### src/rtl/gpio_controller_v2.sv
// gpio_controller_v2: parametrised femto-bus GPIO with synced inputs, SET/CLR/TGL writes and W1C edge interrupts (ports: clk rst dir i o irq addr w_rb acc rdata wdata req resp fault)
`ifndef BUS_WIDTH
`define BUS_WIDTH 32
`endif
`ifndef BUS_ACC_WIDTH
`define BUS_ACC_WIDTH 2
`endif
`ifndef BUS_ACC_4B
`define BUS_ACC_4B 2'd2
`endif
`ifndef IOR_DIR_OUT
`define IOR_DIR_OUT 1'b1
`endif
`ifndef IOR_DIR_IN
`define IOR_DIR_IN 1'b0
`endif
module gpio_controller_v2 #(
  parameter int WIDTH = 8,
  parameter int SYNC_STAGES = 2,
  parameter int ADDR_W = 5
) (
  input  logic                      clk,
  input  logic                      rst,
  output logic [WIDTH-1:0]          dir,
  input  logic [WIDTH-1:0]          i,
  output logic [WIDTH-1:0]          o,
  output logic                      irq,
  input  logic [ADDR_W-1:0]         addr,
  input  logic                      w_rb,
  input  logic [`BUS_ACC_WIDTH-1:0] acc,
  output logic [`BUS_WIDTH-1:0]     rdata,
  input  logic [`BUS_WIDTH-1:0]     wdata,
  input  logic                      req,
  output logic                      resp,
  output logic                      fault
);
  logic [WIDTH-1:0] sync [SYNC_STAGES];
  logic [WIDTH-1:0] dir_r, irise, ifall, ip, s, p, rise, fall, clr, wd, rd_val;
  logic [2:0] idx;
  logic valid, wr, rd, unused;
  assign unused = ^{wdata, addr};
  assign idx = addr[4:2];
  assign wd = wdata[WIDTH-1:0];
  assign s = sync[SYNC_STAGES-1];
  assign valid = ((addr >> 5) == '0) && (addr[1:0] == 2'b00) && (acc == `BUS_ACC_4B) && (w_rb || idx < 3'd2 || idx > 3'd4);
  assign fault = req & ~valid;
  assign wr = req & valid & w_rb;
  assign rd = req & valid & ~w_rb;
  assign rise = s & ~p & irise;
  assign fall = ~s & p & ifall;
  assign clr = (wr && idx == 3'd7) ? wd : '0;
  assign irq = |ip;
  always_comb begin
    rd_val = idx == 3'd0 ? (o & dir_r) | (s & ~dir_r) :
             idx == 3'd1 ? dir_r :
             idx == 3'd5 ? irise :
             idx == 3'd6 ? ifall : ip;
    for (int k = 0; k < WIDTH; k++) dir[k] = dir_r[k] ? `IOR_DIR_OUT : `IOR_DIR_IN;
  end
  always_ff @(posedge clk) begin
    if (rst) begin
      for (int k = 0; k < SYNC_STAGES; k++) sync[k] <= '0;
      p <= '0;
      o <= '0;
      dir_r <= '0;
      irise <= '0;
      ifall <= '0;
      ip <= '0;
      rdata <= '0;
      resp <= 1'b0;
    end else begin
      sync[0] <= i;
      for (int k = 1; k < SYNC_STAGES; k++) sync[k] <= sync[k-1];
      p <= s;
      resp <= req & valid;
      // set terms are ORed after the clear mask so a coincident edge wins
      ip <= (ip & ~clr) | rise | fall;
      if (rd) rdata <= `BUS_WIDTH'(rd_val);
      if (wr) begin
        o <= idx == 3'd0 ? wd : idx == 3'd2 ? o | wd : idx == 3'd3 ? o & ~wd : idx == 3'd4 ? o ^ wd : o;
        dir_r <= idx == 3'd1 ? wd : dir_r;
        irise <= idx == 3'd5 ? wd : irise;
        ifall <= idx == 3'd6 ? wd : ifall;
      end
    end
  end
endmodule
### config.mk
export PLATFORM = ihp-sg13g2
export DESIGN_NAME = gpio_controller_v2
export DESIGN_NICKNAME = d
export VERILOG_FILES = /design/src/rtl/gpio_controller_v2.sv
export SDC_FILE = /design/constraint.sdc
export NUM_CORES = 1
export LEC_CHECK = 0
export ABC_AREA = 1
export BUFFER_PORTS_ARGS = -buffer_cell sg13g2_buf_2
export CAP_MARGIN = 5
export CORE_AREA = 20 20 178 181
export CTS_CLUSTER_SIZE = 6
export DETAILED_ROUTE_END_ITERATION = 10
export DIE_AREA = 0 0 198 201
export PLACE_DENSITY = 0.54
export SLEW_MARGIN = 20
export SYNTH_ARGS = -nofsm -noshare
export SYNTH_HDL_FRONTEND = slang
export SYNTH_SLANG_ARGS = --single-unit
### constraint.sdc
create_clock -name clk -period 3.1 [get_ports clk]
set_input_delay 0.775 -clock clk [delete_from_list [all_inputs] [get_ports clk]]
set_output_delay 0.775 -clock clk [all_outputs]
set_load 0.1 [all_outputs]
**Word-level counts from Yosys, hierarchy flattened**

Memory sizes are Yosys's and may differ from the RTL's.
Cells that the tools add are included.

- Memories kept: 1
- Output and inout port bits: 51
- Register bits after elaboration: 57
- Bits in writable memories: 16
- Bits of input ports: 51

- Bitwise operators: 26
- Multiplexer cells: 22
- Magnitude comparators: 2
- Eq/ne operators: 8
- Reductions and logical operators: 13

Memories:

| memory | depth | width | read ports | clocked after memory_dff | wr ports | line | RTL |
|---|---|---|---|---|---|---|---|
| sync | 2 | 8 | 2 | 0 | 2 | 37 | `logic [WIDTH-1:0] sync [SYNC_STAGES];` |

Operators by type and width:

| operator | count |
|---|---|
| 8-bit two-way mux | 11 |
| 8-bit AND | 8 |
| 8-bit inverter | 5 |
| 8-bit OR | 4 |
| 3-bit == test (second input constant) | 4 |
| 1-bit two-way mux | 11 |
| 2-bit AND reduction | 4 |
| 8-bit OR reduction | 1 |
| 8-bit bitwise XOR | 1 |
| 3-bit by 2-bit == test with 1-bit output (second input constant) | 2 |
| 1-bit AND | 4 |
| 4-bit nonzero test | 1 |
| 3-bit by 1-bit == test with 1-bit output (second input constant) | 1 |
| 3-bit greater-than comparator (second input constant) | 1 |
| 1-bit logical AND | 3 |
| 3-bit logical NOT | 1 |
| 3-bit by 2-bit < comparator with 1-bit output (second input constant) | 1 |
| 2-bit == test (second input constant) | 1 |
| 2-bit logical NOT | 1 |
| 1-bit logical OR | 2 |
| 1-bit inverter | 2 |
| 1-bit OR | 2 |

**Depth between registers and ports, before layout**

Gate-level depths: netlist (run 1).

- Depth in word-level cells: 12
- Gate-level depth with buffers: 12

**Worst setup path before layout (run 1)**

No wires, ideal clock.

- Kind: input to output
- Start point: in w_rb
- End point: out fault
- Path slack: 0.651 ns
- Buffers on the path: 1
- Stages: 6
- Data arrival time: 1.674 ns
- Cell sequence: buf_8 inv_2 nand2_1 nor2_1 inv_1 a21oi_1

- Longest elaborated chain between the ends: 5

RTL lines:

| item | line | RTL |
|---|---|---|
| start: declaration | 29 | `input logic w_rb,` |
| 1-bit logical OR (2 in series) | 45 | `` assign valid = ((addr >> 5) == '0) && (addr[1:0] == 2'b00) && (acc == `BUS_ACC_4B) && (w_rb \|\| idx < 3'd2 \|\| i ... `` |
| 1-bit logical AND | 45 |  |
| 1-bit inverter | 46 | `assign fault = req & ~valid;` |
| 1-bit AND | 46 |  |
| end: declaration | 35 | `output logic fault` |

No other way between the ends.

**Worst setup path in the final report (run 1)**

- Start point: in addr[4]
- End point: out fault

- Longest elaborated chain between the ends: 6

RTL lines:

| item | line | RTL |
|---|---|---|
| start: declaration | 28 | `input logic [ADDR_W-1:0] addr,` |
| 3-bit by 2-bit < comparator with 1-bit output | 45 |  |
| 1-bit logical OR | 45 |  |
| 1-bit logical OR * | 45 |  |
| 1-bit logical AND * | 45 |  |
| 1-bit inverter * | 46 |  |
| 1-bit AND * | 46 |  |

Every way passes the cells marked *; elsewhere a longest branch is shown, timed or not.

==> summary.txt, run 1 <==
Floorplanning
  • Rows: a little over 40
  • Height of the chip: roughly 200 um
  • Ports: around 100
  • Tapcells: 0
  • DIE WIDTH: 198 um
  • CORE AREA: 0.0244 mm2
  • DIE AREA: 0.0398 mm2
  • Initial Util: roughly 30%

GRT
  • Initial antenna violation count: 0
  • Largest net degree at the start of global routing: 17
  • First-pass GRT wire length: 24.2 mm
  • GRT Total Usage: 5.59%
  • Remaining Overflow, GRT: 0
  • Vias in the first global route: 3383

Layout
  • Diode count: 0
  • Area delta synth->final: 24.7%
  • Final Instance Area: between 0.009 and 0.01 mm2
  • Share of cells above drive strength 1: between 20% and 30%
  • Final non-filler cell total: 642
  • Final nets: 688

Routing
  • Metal4 wire length: 310 um
  • DR pass1 iterations: 4
  • Routed length on Metal2: 9.07 mm
  • Initial DRC count: about 160
  • Post-detailed-routing wire length: 16.1 mm
  • Metal3 wire len: 6.74 mm
  • Via count: 3273
  • Via density: 5.10
  • Antenna Nets Post-Route: 0
  • Routed WL per cell: 25.1 um
  • Residual DRC: 0

Clocking
  • Skew-Pair Late Insertion Delay: 0.31 ns
  • TritonCTS clock tree: built
  • CTS sink count: between 70 and 80
  • Gates resized, CTS repair: 0
  • Clk buf depth: 2
  • Clock buffer count from CTS: 17
  • Post-CTS Hold Buffers: 0
  • H-tree levels: 4
  • Setup Buffers After CTS: 0
  • Clock transition at path regs: 0.03 ns
  • Clock Tree Root: buf_8

Worst setup path
  • Crit-path max cell delay: between 0.2 and 0.25 ns
  • Worst-path fanout max: 6
  • Setup crit start kind: primary input
  • CP Data Arrival Time: 1.59 ns
  • RR Endpoint: o[4]
  • Critical path's most frequent cell: buf_2
  • Slowest CP cell: buf_2
  • Reg-to-reg critical path startpoint: o[4]
  • Worst Path Required: between 2 and 2.5 ns
  • Worst Path Class, Setup: primary input to primary output
  • Critical-path cell list: buf_2 -> inv_2 -> nand2_2 -> nand2_1 -> nor2_1 -> inv_1 -> a21oi_1 -> buf_2
  • Crit path capture type: primary output
  • Reg2Reg Setup Slack: 2.31 ns
  • Worst reg2reg path depth: 6

Timing
  • Worst Max-Slew Pin Slew: between 0.4 and 0.5 ns
  • Post-Route Setup TNS: 0 ns
  • Fin. max-slew vios: 0
  • Slew HR: 83.7%
  • Max-fanout violation count: 1
  • Period utilization: 76.3%
  • RSZ-0062 raised after global routing: false
  • Final setup viols: 0
  • Final hold violation count: 0
  • Fin Clk Skew: 0.0148 ns
  • Fmax: 0.423 GHz
  • Min Tclk post-route: 2.37 ns

Job
  • Maxcap violations: 0

Yosys
  • Post-synthesis area per instance: between 15 and 20 um2
  • Flops & latches, synth: 73
  • Post-Syn Area: ~0.0073 mm2
  • Synth Warn #: 1
  • Post-Syn Instances: 482
  • Library cells used by synthesis: 28
  • Fraction of the yosys area taken by sequential cells: 49.0%

Status
  • Status: finished, violations left
  • Violated checks: max-fanout violations

Placed design
  • Routability Congestion: 0.513
  • Port bufs: between 50 and 60
  • Placed cells: between 600 and 700
  • Dpl cell area: 0.00832 mm2
  • DPL Wire Length: 12.7 mm

Hold path
  • Worst Min Path Start: sync[0][5]
  • Hold Crit Endpoint: sync[0][13]
  • Depth of the worst hold-timing path: 1
  • Worst min path class: flip-flop to flip-flop

Pwr
  • Leakage: 991 nW
  • Worst ir drop on vdd: 5470 uV
  • PD cells: 284 mW/mm2
-- metal layers --
layer	vias to the layer above	global-route usage [%]	share of wire [%]
Metal1	1824	-	-
Metal2	1403	14.5	56
Metal3	46	8.56	42
Metal4	0	0	1.9
Metal5	-	0	0
-- report_power, final --
group          switching (W)  internal (W)
clock               0.000324      0.000779
sequential        0.00000563       0.00129
combinational       0.000144     0.0000387
total               0.000474       0.00211
-- synth_stat cells (all sizes together) --
library cell  instances  share of area, %
inv                  32               2.8
nor2b                25               3.3
nand4                 8               1.2
nand3                 7              0.87
buf                  38               4.6
and2                  1              0.12
nor2                 97                11
nand2b                8               1.1
dfrbpq               73                49
a21oi                56               7.1
nor3                 36               7.2
nand2                78               8.2
o21ai                 9               1.1
nor4                  2              0.30
a21o                  9               1.6
nand3b                1              0.17
tiehi                 1             0.099
tielo                 1             0.099
-- state kept, by name (all words and copies together) (netlist names) --
| name | cells |
|---|---|
| sync | 16 |
| dir_r | 8 |
| resp | 1 |
| rdata | 8 |
| ip | 8 |
| ifall | 8 |
| irise | 8 |
| o | 8 |
| p | 8 |
-- worst max-delay path: cells and delay by family --
family | cells | cell delay, ns
buffers and inverters | 4 | 0.44
AND/OR/NAND/NOR | 3 | 0.29
AO/OA/AOI/OAI | 1 | 0.08
-- final cells by class --
type / instances / area (um2)
repair buffers: 79 / 670
clock buffers: 17 / 749
clock inverters: 7 / 38.1
flip-flops and latches: 73 / 3580
inverters: 32 / 203
fillers: 1602 / 15300
tie cells: 97 / 704
multi-input cells: 337 / 3170
-- worst max-delay path by stage --
stage,to,from,slack (ns),cells after the start
2_1_floorplan,fault,w_rb,0.65,6
3_3_place_gp,fault,addr[4],0.74,8
3_5_place_dp,fault,addr[4],0.73,8
4_1_cts,fault,addr[4],0.73,8
5_1_grt,fault,addr[4],0.70,8
6_report,fault,addr[4],0.73,8
-- cell usage in the layout, fill, tap and decap left out, drive strengths merged --
| master | count |
|---|---|
| buf | 96 |
| nand2b | 8 |
| inv | 39 |
| a21oi | 56 |
| nand2 | 78 |
| nor2 | 97 |
| nand3 | 7 |
| tielo | 24 |
| o21ai | 9 |
| nand3b | 1 |
| dfrbpq | 73 |
| a21o | 9 |
| nor4 | 2 |
| tiehi | 73 |
| and2 | 1 |
| nor3 | 36 |
| nand4 | 8 |
| nor2b | 25 |
-- kinds of logic (layout without fill, tap and decap cells) --
logic type,Yosys count,after routing,synth area share (%)
AND/OR/NAND/NOR,263,263,33.6
AO/OA/AOI/OAI,74,74,9.79
flip-flops,73,73,49.0
buffers and inverters,70,135,7.43
other,2,97,0.199
-- through the flow --
step	util [%]	power, W	hold WS, ns	setup WS [ns]
after global routing	37.3	0.00266	0.269	0.697
after CTS	37.3	0.00261	0.257	0.730
after global placement	34.1	0.00149	0.248	0.738
after floorplan	-	0.00145	0.246	0.651
after detailed placement	34.1	0.00149	0.249	0.733
final	37.3	0.00259	0.257	0.734
No activity file was read; power rests on OpenSTA's default activity.
==> inputs of run 2 (changes only) <==
Clock period 3.1 ns to 2.3 ns, I/O delays scaled along.
==> summary.txt, run 2 (same netlist as run 1, synthesis figures left out) <==
Clocking
  • Post-CTS Hold Buffers: 0 (unchanged)
  • Clk buf depth: 2 (unchanged)
  • Clock transition at path regs: 0.03 ns (about the same)
  • TritonCTS clock tree: built
  • Gates resized, CTS repair: 0 (unchanged)
  • Clock Tree Root: buf_8
  • Clock buffer count from CTS: 17 (unchanged)
  • Setup Buffers After CTS: 0 (unchanged)
  • Skew-Pair Late Insertion Delay: 0.29 ns (-0.02 ns)
  • CTS sink count: 73 (unchanged)
  • H-tree levels: 4 (unchanged)

Layout
  • Max FFs per register: 16 (unchanged)
  • Final non-filler cell total: 644 (+0.31%)
  • Largest Register: sync
  • Final nets: 690 (+0.29%)
  • Commonest cells after routing, fill and taps aside: 73 x dfrbpq_1, 73 x tiehi, 68 x nand2_1, 65 x nor2_1, 54 x a21oi_1
  • Share of cells above drive strength 1: 23.8% (-0.074 points)
  • # fillers: 1594 (-0.50%)
  • Diode count: 0 (unchanged)
  • Area delta synth->final: 24.9%

Worst setup path
  • Crit-path max cell delay: 0.23 ns (about the same)
  • Crit path capture type: primary output
  • Critical path's most frequent cell: buf_2
  • Setup crit start kind: primary input
  • CP Data Arrival Time: 1.36 ns (-0.23 ns)
  • Critical-path cell list: buf_2 -> inv_2 -> nand2_2 -> nand2_1 -> nor2_1 -> inv_1 -> a21oi_1 -> buf_2
  • WP buf/inv: 4 (unchanged)
  • Worst Path Class, Setup: primary input to primary output
  • Slowest CP cell: buf_2
  • Worst Path Required: 1.73 ns (-0.59 ns)
  • Crit path max-delay family: buffers and inverters
  • Worst-path fanout max: 6 (unchanged)

GRT
  • GRT Metal2 Usage: 14.0% (-0.58 points)
  • First-pass GRT wire length: 24.0 mm (-0.77%)
  • GRT Total Usage: 5.49% (-0.11 points)
  • Remaining Overflow, GRT: 0 (unchanged)
  • Metal3 Usage GRT: 8.62% (+0.061 points)
  • Initial antenna violation count: 0 (unchanged)
  • Global routing Metal4 resource utilization: 0% (unchanged)
  • Largest net degree at the start of global routing: 17 (unchanged)
  • Vias in the first global route: 3444 (+1.8%)
  • Busiest grt layer: Metal2

Routing
  • Antenna Nets Post-Route: 0 (unchanged)
  • Via density: 5.13 (+0.54%)
  • Via count: 3301 (+0.86%)
  • Initial DRC count: 98 (-40%)
  • DR pass1 iterations: 4 (unchanged)
  • Routed WL per cell: 24.7 um (-1.7%)
  • Residual DRC: 0 (unchanged)
  • Post-detailed-routing wire length: 15.9 mm (-1.4%)

Placed design
  • Port bufs: 53 (unchanged)
  • DPL Wire Length: 12.7 mm (-0.31%)
  • Routability Congestion: 0.513 (about the same)
  • Placed cells: 620 (+0.32%)

Timing
  • Worst Max-Slew Pin Slew: 0.396 ns (-0.0116 ns)
  • Fin. max-slew vios: 0 (unchanged)
  • Max-fanout violation count: 1 (unchanged)
  • Final hold violation count: 0 (unchanged)
  • Slew HR: 84.2% (+0.46 points)
  • Min Tclk post-route: 1.94 ns
  • Hold_ws: 0.255 ns (-0.00124 ns)
  • Post-Route Setup TNS: 0 ns (unchanged)
  • Final setup viols: 0 (unchanged)
  • Fmax: 0.517 GHz
  • RSZ-0062 raised after global routing: false
  • Period utilization: around 84%
  • Fin Clk Skew: 0.00226 ns (-0.0125 ns)

Pwr
  • Leakage: 991 nW (about the same)
  • PD cells: 383 mW/mm2 (+35%)
  • Worst ir drop on vdd: 9240 uV (+69%)

Floorplanning
  • Ports: 102 (unchanged)
  • Rows: 41 (unchanged)
  • DIE AREA: 0.0398 mm2 (unchanged)
  • DIE WIDTH: 198 um (unchanged)
  • Height of the chip: 201 um (unchanged)
  • CORE AREA: 0.0244 mm2 (unchanged)
  • Initial Util: 29.9% (unchanged)
  • Tapcells: 0 (unchanged)

Hold path
  • Worst min path class: flip-flop to flip-flop

Status
  • Status: finished, violations left
  • Violated checks: max-fanout violations

Job
  • Maxcap violations: 0 (unchanged)
[run 2: cell types whose count changed in the layout (fill, tap and decap cells not counted)]
cell	before	now
buf_1	26	28
[run 2: per-stage QoR]
step / setup WS, ns / power (W) / area, um2 / util [%]
floorplan: 0.251 / 0.00196 / 7990 / -
global placement: 0.319 / 0.00201 / 8340 / 34.2
detailed placement: 0.291 / 0.00201 / 8340 / 34.2
CTS: 0.342 / 0.00352 / 9120 / 37.4
global route: 0.286 / 0.00359 / 9120 / 37.4
finish: 0.364 / 0.00349 / 9120 / 37.4
[run 2: layout make-up]
type	count	area [um2]	share of cell area, %
clock buffers	17	749	8.21
clock inverters	7	38.1	0.418
inverters	32	203	2.23
multi-input cells	337	3170	34.7
flip-flops and latches	73	3580	39.2
tie cells	97	704	7.72
repair buffers	81	684	7.50
[run 2: final timing paths]
| check | startpoint | to | slack (ns) | cells after the start |
|---|---|---|---|---|
| worst min-delay path | sync[0][0] | sync[0][8] | 0.26 | 1 |
| worst max register to register | sync[0][8] | rdata[0] | 1.51 | 6 |
| worst min register to register | sync[0][0] | sync[0][8] | 0.26 | 1 |
| worst max-delay path | addr[4] | fault | 0.36 | 8 |
[run 2: per-layer routing]
layer | up-vias | routed length (um)
Metal1 | 1828 | -
Metal2 | 1418 | 8570
Metal5 | - | 0
Metal3 | 55 | 6860
Metal4 | 0 | 464
[run 2: power by group]
part           internal, W  switching [W]  total, W
Combinational    0.0000527       0.000192  0.000245
Clock              0.00105       0.000445   0.00149
Sequential         0.00175     0.00000731   0.00175
==> inputs of run 3 (changes only) <==
Settings changed: ABC_AREA 1 to 0, CORE_AREA 20 20 178 181 to 20 20 175 178, DIE_AREA 0 0 198 201 to 0 0 195 198.
Clock period 2.3 ns to 1.98 ns, I/O delays scaled along.
==> summary.txt, run 3 <==
Status
  • Status: finished, violations left
  • Violated checks: max-fanout violations

Routing
  • Metal3 wire len: 7.20 mm (+4.9%)
  • Initial DRC count: 157 (+60%)
  • Antenna Nets Post-Route: 0 (unchanged)
  • Routed length on Metal2: 8.57 mm (about the same)
  • Residual DRC: 0 (unchanged)
  • DR pass1 iterations: 4 (unchanged)
  • Via density: 5.43 (+5.8%)
  • Post-detailed-routing wire length: 16.2 mm (+1.6%)
  • Metal4 wire length: 361 um (-22%)
  • Via count: 3304 (+0.091%)
  • Routed WL per cell: 26.5 um (+7.4%)

Clocking
  • Post-CTS Hold Buffers: 0 (unchanged)
  • Clock Tree Root: buf_8
  • CTS sink count: 73 (unchanged)
  • H-tree levels: 4 (unchanged)
  • Setup Buffers After CTS: 0 (unchanged)
  • Clock transition at path regs: 0.03 ns (about the same)
  • Clk buf depth: 2 (unchanged)
  • TritonCTS clock tree: built
  • Skew-Pair Late Insertion Delay: 0.30 ns (about the same)
  • Clock buffer count from CTS: 17 (unchanged)
  • Gates resized, CTS repair: 0 (unchanged)

Yosys
  • Synth Warn #: 1 (unchanged)
  • Flops & latches, synth: 73 (unchanged)
  • Post-Syn Instances: 459 (-4.8%)
  • Synth top area cells: dfrbpq_1 51%, nand2_1 8.5%, nor2b_1 7.6%
  • Most frequent cells after synthesis: 82 x nand2_1, 73 x dfrbpq_1, 59 x nor2b_1
  • Main synth FF type: dfrbpq_1
  • Yosys top cell area share: 50.8% (+1.8 points)
  • Most area-hungry cell type in the Yosys netlist: dfrbpq_1
  • Post-synthesis area per instance: 15.3 um2 (+1.3%)
  • Library cells used by synthesis: 31 (+11%)
  • Post-Syn Area: 0.00704 mm2 (-3.6%)
  • Fraction of the yosys area taken by sequential cells: 50.8% (+1.8 points)
  • Most common cell in the netlist: nand2_1

Pwr
  • Leakage: 981 nW (-1.0%)
  • Worst ir drop on vdd: 5540 uV (-40%)
  • Total chip power: 0.00401 W (+15%)
  • PD cells: 455 mW/mm2 (+19%)

Worst setup path
  • Slowest CP cell: or2_1
  • Setup crit start kind: primary input
  • Critical path depth in cells: 6 (-2)
  • Worst Path Required: 1.48 ns (-0.25 ns)
  • Worst-path fanout max: 8 (+2)
  • CP Data Arrival Time: 1.18 ns (-0.18 ns)
  • Crit path capture type: primary output
  • WP buf/inv: 2 (-2)
  • Worst reg2reg path depth: 4 (-2)
  • Crit path max-delay family: simple AND/OR/NAND/NOR gates
  • Worst Path Class, Setup: primary input to primary output
  • Crit-path max cell delay: 0.21 ns (-0.02 ns)
  • Critical-path cell list: buf_2 -> or2_1 -> nor2_1 -> o21ai_1 -> and2_1 -> buf_16

Timing
  • Fmax: roughly 0.6 GHz
  • Final setup viols: 0 (unchanged)
  • Max-fanout violation count: 1 (unchanged)
  • Fin Clk Skew: 0.00219 ns (-0.0000759 ns)
  • Final hold violation count: 0 (unchanged)
  • Worst Max-Slew Pin Slew: 0.415 ns (+0.0188 ns)
  • Min Tclk post-route: 1.67 ns
  • Period utilization: a little over four fifths
  • RSZ-0062 raised after global routing: false
  • Post-Route Setup TNS: 0 ns (unchanged)
  • Slew HR: 83.5% (-0.75 points)
  • Fin. max-slew vios: 0 (unchanged)

Layout
  • Commonest non-fill, non-tap cell in the layout: nand2_1
  • Commonest cells after routing, fill and taps aside: 82 x nand2_1, 73 x dfrbpq_1, 73 x tiehi, 59 x nor2b_1, 53 x buf_2
  • Diode count: 0 (unchanged)
  • Largest Register: sync
  • Max FFs per register: 16 (unchanged)
  • Final non-filler cell total: 609 (-5.4%)
  • Final Core Density: 36.8% (-0.64 points)
  • Share of cells above drive strength 1: 13.3% (-10 points)
  • Area delta synth->final: 25.0% (about the same)
  • Final nets: 655 (-5.1%)

GRT
  • First-pass GRT wire length: 24.6 mm (+2.6%)
  • GRT Total Usage: 5.76% (+0.27 points)
  • Largest net degree at the start of global routing: 17 (unchanged)
  • Remaining Overflow, GRT: 0 (unchanged)
  • Vias in the first global route: 3335 (-3.2%)
  • Initial antenna violation count: 0 (unchanged)

Placed design
  • Routability Congestion: 0.545 (+6.1%)
  • Port bufs: 53 (unchanged)
  • DPL Wire Length: 12.5 mm (-1.5%)
  • Placed cells: 585 (-5.6%)

Job
  • Maxcap violations: 0 (unchanged)

Floorplanning
  • DIE AREA: 0.0386 mm2 (-3.0%)
  • Height of the chip: 198 um (-1.5%)
  • Tapcells: 0 (unchanged)
  • Rows: 41 (unchanged)
  • DIE WIDTH: 195 um (-1.5%)
  • Ports: 102 (unchanged)
  • CORE AREA: 0.0240 mm2 (-1.8%)
  • Initial Util: 29.4% (-0.53 points)

Hold path
  • Depth of the worst hold-timing path: 1 (unchanged)
  • Worst min path class: flip-flop to flip-flop
run 3: cell count changes after synthesis, sizes merged, moves of 5 or more:
cell    delta
a21oi     -23
nand4      -6
buf       +15
and4       +8
nor2b     +35
a21o       -8
a22oi      +9
nor3      -35
o21ai     +39
nand2b     +5
nand3     +35
inv       -29
nor2      -84
run 3: metal layers:
metal   vias up  share of wire (%)  global-route usage, %
Metal1     1791                  -                      -
Metal2     1451                 53                   14.2
Metal3       60                 45                   9.36
Metal4        2                2.2                 0.0698
Metal5        -               0.15                      0
run 3: layout make-up:
cell class,count,area (um2)
multi-input combinational,328,2980
fill,1574,15200
sequential,73,3580
clock inverter,7,38.1
inverter,3,16.3
timing repair buffer,84,744
clock buffer,17,749
tie,97,704
run 3: path summary, 6_finish.rpt:
path / startpoint / slack, ns / endpoint
setup / recovery: addr[0] / 0.31 / fault
hold / removal: sync[0][4] / 0.26 / sync[0][12]
setup reg to reg: dir_r[6] / 1.24 / rdata[6]
hold reg to reg: sync[0][4] / 0.26 / sync[0][12]
run 3: power by group:
group / switching [W] / internal (W) / total (W)
sequential: 0.00000814 / 0.00202 / 0.00203
clock: 0.000512 / 0.00122 / 0.00173
combinational: 0.000198 / 0.0000546 / 0.000252
run 3: through the flow:
step	setup slack [ns]	cell area [um2]	hold slack, ns
finish	0.305	8800	0.256
global route	0.247	8800	0.260
CTS	0.310	8800	0.258
detailed placement	0.316	8020	0.249
global placement	0.333	8020	0.249
floorplan	0.139	7730	0.246
run 3: cell families after synthesis:
| group | share of synthesized area [%] |
|---|---|
| compound gates | 12.1 |
| buf+inv | 6.75 |
| flops | 50.8 |
| mux | 0.258 |
| other cells | 0.206 |
| simple gates | 29.9 |
